### config.mk
export PLATFORM = asap7
export DESIGN_NAME = lif_sweep_scheduler
export DESIGN_NICKNAME = d
export VERILOG_FILES = /design/src/rtl/lif_sweep_scheduler.sv
export SDC_FILE = /design/constraint.sdc
export NUM_CORES = 1
export LEC_CHECK = 0
export ABC_CLOCK_PERIOD_IN_PS = 370
export BUFFER_PORTS_ARGS = -buffer_cell BUFx2_ASAP7_75t_R
export CAP_MARGIN = 20
export CELL_PAD_IN_SITES_DETAIL_PLACEMENT = 1
export CELL_PAD_IN_SITES_GLOBAL_PLACEMENT = 1
export CORE_MARGIN = 0.5
export CORE_UTILIZATION = 35
export CORNER = TC
export DETAILED_ROUTE_END_ITERATION = 8
export GPL_TIMING_DRIVEN = 0
export PLACE_DENSITY_LB_ADDON = 0.05
export SYNTH_ARGS = -nofsm -noshare
export SYNTH_HDL_FRONTEND = slang
export SYNTH_SLANG_ARGS = --single-unit
### constraint.sdc
# times in ps, capacitances in fF
create_clock -name clk -period 370 [get_ports clk]
set_input_delay 18.5 -clock clk [delete_from_list [all_inputs] [get_ports clk]]
set_output_delay 18.5 -clock clk [all_outputs]
set_load 1 [all_outputs]
### src/rtl/lif_sweep_scheduler.sv
// rtl/lif_sweep_scheduler.sv - time-multiplexed 4-bit LIF neuron sweep with indexed spike events (option: LIF_SCHED_RESET_ON_SPIKE_EN)
module lif_sweep_scheduler #(
    parameter int          N_NEURONS  = 4,
    parameter int          IDX_W      = 2,
    parameter int unsigned THRESHOLD  = 8,
    parameter int          LEAK_SHIFT = 1
) (
    input  logic                   clk,
    input  logic                   reset,
    input  logic                   start,
    input  logic [4*N_NEURONS-1:0] currents,
    output logic                   busy,
    output logic                   done,
    output logic                   spk_valid,
    output logic [IDX_W-1:0]       spk_idx,
    input  logic                   spk_ready,
    input  logic [IDX_W-1:0]       rd_idx,
    output logic [3:0]             rd_state
);

    typedef enum logic [1:0] {IDLE, RUN, FLUSH} state_t;

    localparam logic [3:0]       THR      = 4'(THRESHOLD);
    localparam logic [IDX_W-1:0] LAST_IDX = IDX_W'(N_NEURONS - 1);

    state_t           state, state_next;
    logic [IDX_W-1:0] idx, idx_next;
    logic [3:0]       mem   [N_NEURONS];
    logic [3:0]       cur_q [N_NEURONS];

    logic [3:0] old_state;
    logic [3:0] upd_state;
    logic [3:0] wr_state;
    logic       fire;
    logic       slot_free;
    logic       commit;
    logic       load_spike;
    logic       latch;
    logic       done_set;

    // Shared update datapath for the neuron currently addressed by idx.
    assign old_state = mem[idx];
    assign fire      = (old_state >= THR);
    assign upd_state = cur_q[idx] + (old_state >> LEAK_SHIFT);

`ifdef LIF_SCHED_RESET_ON_SPIKE_EN
    assign wr_state = fire ? 4'd0 : upd_state;
`else
    assign wr_state = upd_state;
`endif

    // A spike can be placed only if the output slot is empty or draining this cycle.
    assign slot_free  = !spk_valid || spk_ready;
    assign load_spike = commit && fire;
    assign busy       = (state != IDLE);
    assign rd_state   = mem[rd_idx];

    // Next-state logic: a firing neuron that cannot place its spike stalls the sweep.
    always_comb begin
        state_next = state;
        idx_next   = idx;
        commit     = 1'b0;
        latch      = 1'b0;
        done_set   = 1'b0;
        case (state)
            IDLE: begin
                if (start) begin
                    latch      = 1'b1;
                    idx_next   = '0;
                    state_next = RUN;
                end
            end
            RUN: begin
                if (!fire || slot_free) begin
                    commit = 1'b1;
                    if (idx == LAST_IDX) begin
                        idx_next   = '0;
                        state_next = FLUSH;
                    end else begin
                        idx_next = idx + 1'b1;
                    end
                end
            end
            FLUSH: begin
                if (slot_free) begin
                    done_set   = 1'b1;
                    state_next = IDLE;
                end
            end
            default: state_next = IDLE;
        endcase
    end

    // State register, sweep index and done pulse.
    always_ff @(posedge clk) begin
        if (!reset) begin
            state <= IDLE;
            idx   <= '0;
            done  <= 1'b0;
        end else begin
            state <= state_next;
            idx   <= idx_next;
            done  <= done_set;
        end
    end

    // Spike slot: a new load wins over a simultaneous accept, giving back-to-back events.
    always_ff @(posedge clk) begin
        if (!reset) begin
            spk_valid <= 1'b0;
            spk_idx   <= '0;
        end else if (load_spike) begin
            spk_valid <= 1'b1;
            spk_idx   <= idx;
        end else if (spk_valid && spk_ready) begin
            spk_valid <= 1'b0;
        end
    end

    // Membrane register file and latched current vector.
    always_ff @(posedge clk) begin
        if (!reset) begin
            for (int i = 0; i < N_NEURONS; i++) begin
                mem[i]   <= 4'd0;
                cur_q[i] <= 4'd0;
            end
        end else begin
            if (latch) begin
                for (int i = 0; i < N_NEURONS; i++) begin
                    cur_q[i] <= currents[4*i +: 4];
                end
            end
            if (commit) begin
                mem[idx] <= wr_state;
            end
        end
    end

endmodule

# == After elaboration in Yosys (flattened, before gate mapping) ==
# Memories as Yosys holds them, arrays and structs flattened. A register that Yosys moved wholly into a read port is not among the register bits.
# Cells that the tools add are included.
# Widths: inputs -> output; s select.
# classes
order_cmp,1
mux,34
addsub,2
n_eq_ne,7
reduce_logical,14
bitwise_logic,4
# ops
operator,count
$mux 2,12
$mux 4,5
$mux 1,15
$ne 2x2->1 const B,4
$pmux 2 s3,1
$reduce_bool 2->1,3
$add 4x3->4,1
$eq 2x2->1 const B,2
$ge 4x4->1 const B,1
$or 1x1->1,4
$pmux 2 s2,1
$reduce_and 4->1,1
$reduce_or 4->1,1
$reduce_and 3->1,1
$add 2x1->2 const B,1
$eq 2x1->1 const B,1
$logic_and 1x1->1,2
$logic_not 1->1,2
$logic_not 2->1,1
$logic_or 1x1->1,2
$reduce_and 2->1,1
# totals
n_memories,2
out_inout_bits,9
elab_cells,69
in_bits,22
mem_bits_rw,32
regBits,8
# memory_table
memory,depth,word_bits,rd,rd_clocked_by_memory_dff,wr,line,source
cur_q,4,4,1,1,4,29,logic [3:0] cur_q [N_NEURONS];
mem,4,4,2,1,4,28,logic [3:0] mem [N_NEURONS];

# == Depth between registers and ports, before layout ==
# Gate-level depths: netlist of the first run.
# depth
depth_word,10
mapped_depth,8
ltp_nobuf,7

# == Worst setup path after synthesis of the first run ==
# Ideal clock, no wire load.
# synth_timing
kind,reg-to-reg
start,register with a tool-made name
end,memory mem[3][1]
path_stages_with_launch,8
required_ps,349.7
setup_slack_ps,68.7
arrival_ps,281.0
setup_time_ps,20.3
cell_sequence,DFFHQNx1 -> BUFx6f -> INVx2 -> AO211x2 -> AND2x2 -> AO21x1 -> FAx1 -> OA211x2
# synth_rtl
element,line
"end, declared",28

==> flow_metrics.tcl, run 1 <==
set metrics [dict create \
    fillers 653 \
    period_minus_slack_ps 352.7 \
    yosys.area.top_type "DFFHQNx1" \
    synth_top_area_share_pct 35.68 \
    stdcell_area_um2 40.53 \
    hold_class "primary input to flip-flop" \
    ys_ff_latch 42 \
    power_mw 0.2915 \
    drc 0 \
    regArea_um2 12.25 \
    placedCellCount 364 \
    power_leakage_nw 35.61 \
    drive_gt1_share_pct 49.21 \
    finalSetupViolCount 0 \
    worstPathArrival_ps 395 \
    io-pin-count 31 \
    drv_cap 0 \
    vias 2464 \
    async_flop_share_pct 0 \
    path_max_fanout 10 \
    clk_latency_ps 56 \
    cts_tree "built" \
    synth_flop_cell "DFFHQNx1" \
    skew_ps 6.198 \
    numPortBuffers 29 \
    netlist_top_cells_count "DFFHQNx1, NAND2x1, OA211x2, INVx1, AND3x1" \
    avgSynthCellArea_um2 0.1305 \
    firstDrtPassIters 3 \
    start_util_pct 35.93 \
    multiInputGateArea_um2 19.46 \
    post_dp_cell_area_um2 38.53 \
    fin_util_pct 42.43 \
    tightestPinTransition_ps 111.7 \
    period_share_pct 95.31 \
    startpoint_type "flip-flop" \
    clk_path_buf_depth 2 \
    drt-total-wl_um 745 \
    coreArea_um2 95.53 \
    rsz0062_at_grt "no" \
    layout.cells.non_filler 389 \
    ir_drop_v 0.002287 \
    area_growth_pct 18.10 \
    min_from "reset" \
    worstHoldPathCells 3 \
    path_class "flip-flop to flip-flop" \
    path_clk_slew_ps 41 \
    yosysWarnings 1 \
    synthCells 263 \
    yosysMostFrequentCell "DFFHQNx1" \
    synthTopCellsByArea "DFFHQNx1, OA211x2, NAND2x1" \
    power_density_mw_per_mm2 7191 \
    cts_buffers 5 \
    cts_setup_buffers 0 \
    grt_pass1_vias 2501 \
    yosysSeqAreaShare_pct 35.68 \
    grt_max_degree 13 \
    root_buffer "BUFx2" \
    clkSinkCount 42 \
    grt_usage_pct 7.991 \
    fmaxAchievable_mhz 2836 \
    grt_pass1_wl_um 1206 \
    dp_hpwl_um 555.3 \
    syn-num-nets 286 \
    design.die.area_um2 118.9 \
    ant_nets 0 \
    viasPerCell 6.334 \
    synth_area_um2 34.32 \
    ctsHtreeMaxLevel 2 \
    die_x_um 10.90 \
    slew-limit-headroom_pct 65.09 \
    place_ws_ps 17.02 \
    r2r_cells 7 \
    num-nets-final 339 \
    die_y_um 10.90 \
    post_cts_resized 0 \
    routedWlPerCell_um 1.915 \
    globalplace.congestion 0.5070 \
    fp-row-count 36 \
    fin_ws_ps 17.35 \
    cp-end-kind "flip-flop" \
    dr.first_iter.drc_count 32 \
    hold_slack_ps 1.331 \
    grt-ovfl-total 0 \
    synth_cell_types 34 \
    ctsHoldBuffers 16 \
    hold_viol 0 \
    antenna_cells 0 \
    fin_tns_setup_ps 0 \
    slew_viol_final 0 \
    status "finished, final reports clean" \
    worstPathRequired_ps 413 \
]
worst max-delay path, stage by stage (launching register included):
cell and delay (ps):
DFFHQNx1 70, BUFx6f 30, INVx2 23, AO211x2 36
AND2x2 23, AO21x1 20, FAx1 89, OA211x2 47
final cells by class:
type	count	share of cell area (%)
buffer	15	3.094
clock buffer	8	1.871
inverter	30	3.345
multi-input combinational	176	48.02
sequential	42	30.22
tap	72	5.180
timing repair buffer	46	8.273
registers in the layout, indices dropped and copies added (netlist names), named ones only:
signal	flops
done	1
state	2
spk_idx	2
idx	2
cur_q	16
mem	16
spk_valid	1
placed cells by master, fill, tap and decap left out, drive strengths merged:
master  netlist  final
OAI22         1      1
OR2           2      2
FA            1      1
AO211         8      8
XNOR2         3      3
OR4           1      1
OR5           3      3
NOR2          7      7
BUF          15     69
OA21         10     10
INV          30     30
AOI221        1      1
AO21         17     17
AO222         2      2
AOI21         1      1
OAI21         2      2
OA211        31     31
NAND2        38     38
OA31          1      1
AO31          3      3
OR3           4      4
AO22          1      1
AND5          4      4
AND4          2      2
NOR3          1      1
AND3         17     17
DFFHQN       42     42
AND2         15     15
path summary, 6_finish.rpt:
kind              slack (ps)                      end
hold reg to reg           76  spk_idx[1]$_SDFFE_PN0P_
setup / recovery          17      mem[3][1]$_DFFE_PP_
hold / removal             1    state[0]$_SDFFE_PN0P_
setup reg to reg          17      mem[3][1]$_DFFE_PP_
cell families after synthesis:
family	after synthesis	share of synthesized area, %
compound gates	78	29.78
xor+xnor	3	1.402
fa+ha+maj	1	0.5947
buf+inv	45	7.604
flops	42	35.68
simple gates	94	24.94
routing by layer:
metal | wire, um | GRT usage (%) | share of wire [%] | vias to the layer above
M1 | - | - | - | 1027
M2 | 330 | 18.38 | 44 | 1331
M3 | 373 | 16.58 | 50 | 78
M4 | 24 | 1.541 | 3.2 | 28
M5 | 17 | 2.046 | 2.3 | 0
M6 | 0 | 0 | 0 | 0
M7 | 0 | 0 | 0 | -
power by group:
| group | switching (mW) | internal [mW] | total (mW) |
|---|---|---|---|
| Combinational | 0.0337 | 0.0336 | 0.0674 |
| Clock | 0.0443 | 0.0326 | 0.0769 |
| Sequential | 0.00470 | 0.143 | 0.147 |
| Total | 0.0827 | 0.209 | 0.291 |
No activity file was read; power rests on OpenSTA's default activity.
==> run 2: changes to the inputs <==
- ABC_CLOCK_PERIOD_IN_PS: 370 -> 320
- clock period: 370 -> 320 ps (I/O delays scaled with it)
==> run 2 against run 1 <==
  * Largest power group unchanged
  * Sequential power up 16%
  * Register-to-register slack worse by 7 ps
  * Die area is the same
  * Critical path depth increased by 1
  * Highest routed layer unchanged
  * Sequential share of layout area down 0.83 points
  * Setup slack worse by 6.9 ps
  * Flip-flop and latch count is the same
  * Final cell count increased by 3.9%
==> flow_metrics.tcl, run 2 (synthesis gave the netlist of run 1 again) <==
set metrics [dict create \
    fp-row-count 36 \
    drc 0 \
    fillers 662 \
    worstPathRequired_ps 375 \
    final_cell_mix "BUFx2, DFFHQNx1, NAND2x1" \
    path_max_fanout 10 \
    worstHoldPathCells 3 \
    firstDrtPassIters 3 \
    dr.first_iter.drc_count 33 \
    grt_max_degree 13 \
    ctsHtreeMaxLevel 2 \
    clkSinkCount 42 \
    die_y_um 10.90 \
    tightestPinTransition_ps 68.71 \
    worstReg2RegEnd "mem[3][2]$_DFFE_PP_" \
    m3_wirelength_um 389 \
    vias 2531 \
    coreArea_um2 95.53 \
    cts_tree "built" \
    drt-total-wl_um 759 \
    worstPathArrival_ps 365 \
    num-nets-final 354 \
    grt_usage_pct 8.021 \
    intPower_mw 0.2446 \
    reg2reg_slack_ps 10 \
    fin_ws_ps 10.46 \
    drv_cap 0 \
    path_clk_slew_ps 39 \
    period_minus_slack_ps 309.5 \
    wl_m4_um 27 \
    drive_gt1_share_pct 51.51 \
    start_util_pct 35.93 \
    numPortBuffers 29 \
    rsz0062_at_grt "no" \
    cp-end-kind "flip-flop" \
    viasPerCell 6.265 \
    slew-limit-headroom_pct 78.53 \
    layout_commonest_cell "BUFx2" \
    clk_latency_ps 56 \
    fmaxAchievable_mhz 3231 \
    routedWlPerCell_um 1.879 \
    cts_buffers 5 \
    die_x_um 10.90 \
    power_density_mw_per_mm2 8195 \
    ir_drop_v 0.002643 \
    m2_length_um 325 \
    min_to "spk_valid$_SDFFE_PN0P_" \
    area_growth_pct 21.45 \
    design.die.area_um2 118.9 \
    grt_pass1_wl_um 1210 \
    grt_pass1_vias 2512 \
    root_buffer "BUFx2" \
    stdcell_area_um2 41.68 \
    min_from "spk_ready" \
    netSwitchingPower_mw 0.09695 \
    hold_class "primary input to flip-flop" \
    status "finished, final reports clean" \
    ant_nets 0 \
    fin_tns_setup_ps 0 \
    clk_path_buf_depth 2 \
    place_ws_ps -32.98 \
    path_class "flip-flop to flip-flop" \
    skew_ps 6.180 \
    power_leakage_nw 36.91 \
    globalplace.congestion 0.5070 \
    hold_viol 0 \
    sw_frac_of_total_pct 28.38 \
    post_dp_cell_area_um2 38.53 \
    dp_hpwl_um 555.3 \
    finalSetupViolCount 0 \
    grt-ovfl-total 0 \
    antenna_cells 0 \
    slew_viol_final 0 \
    seq_power_share_pct 49.8 \
    startpoint_type "flip-flop" \
    io-pin-count 31 \
    r2r_cells 8 \
    power_mw 0.3416 \
    top_regs "cur_q: 16 flops, mem: 16 flops" \
    clockPowerShare_pct 26.1 \
    period_share_pct 96.73 \
    p_comb_share_pct 24.1 \
]
==> run 2: how the worst max path moves through the flow <==
stage / startpoint / end / cells after the start
global placement: flip-flop / mem[3][1]$_DFFE_PP_ / 7
CTS: flip-flop / mem[3][1]$_DFFE_PP_ / 8
finish: flip-flop / mem[3][2]$_DFFE_PP_ / 8
detailed placement: flip-flop / mem[3][1]$_DFFE_PP_ / 7
global route: flip-flop / mem[3][2]$_DFFE_PP_ / 8
floorplan: flip-flop / mem[3][1]$_DFFE_PP_ / 7
==> run 2: timing repair <==
| action | 4_1_cts | 5_1_grt |
|---|---|---|
| hold buffers | 17 | 13 |
| hold endpoints to repair | 17 | 13 |
| setup buffers | 1 | 1 |
| pin swaps | 1 | 0 |
| endpoints found under the setup margin | 4 | 8 |
| resized for setup | 0 | 2 |
==> run 2: layout make-up <==
class	instances	area, um2	share of cell area (%)
plain buffers	15	1.254	3.008
clock buffers	8	0.7582	1.819
inverters	30	1.385	3.323
multi-input cells	176	19.46	46.69
flip-flops and latches	42	12.25	29.38
well taps	72	2.100	5.037
repair buffers	61	4.476	10.74
==> run 2: per-layer routing <==
metal | part of all wire (%) | vias up | GRT usage (%)
M1 | - | 1057 | -
M2 | 43 | 1364 | 18.53
M3 | 51 | 82 | 16.58
M4 | 3.6 | 28 | 1.541
M5 | 2.2 | 0 | 2.046
M6 | 0 | 0 | 0
M7 | 0 | - | 0
==> run 2: stage by stage <==
stage | utilization (%) | cells | hold slack [ps]
final | 43.64 | 404 | 2.628
after detailed placement | 40.34 | 364 | 51.82
after global routing | 43.64 | 404 | 0.1194
after CTS | 42.52 | 390 | 0.2945
after floorplan | - | 263 | 31.05
after global placement | 40.34 | 364 | 51.73
==> run 2: power groups by stage <==
stage               logic [mW]  clock network (mW)  registers, mW
finish                  0.0822              0.0892          0.170
global route            0.0872              0.0947          0.171
CTS                     0.0798              0.0910          0.170
detailed placement      0.0746                   0          0.177
global placement        0.0746                   0          0.177
floorplan               0.0602                   0          0.177
==> run 2: worst max-delay path, stage by stage (launching register included) <==
cell	delay, ps
DFFHQNx1	69
BUFx6f	30
AND2x2	23
AO211x2	26
AND2x2	23
AO21x1	27
FAx1	29
XNOR2x2	48
OA211x2	32
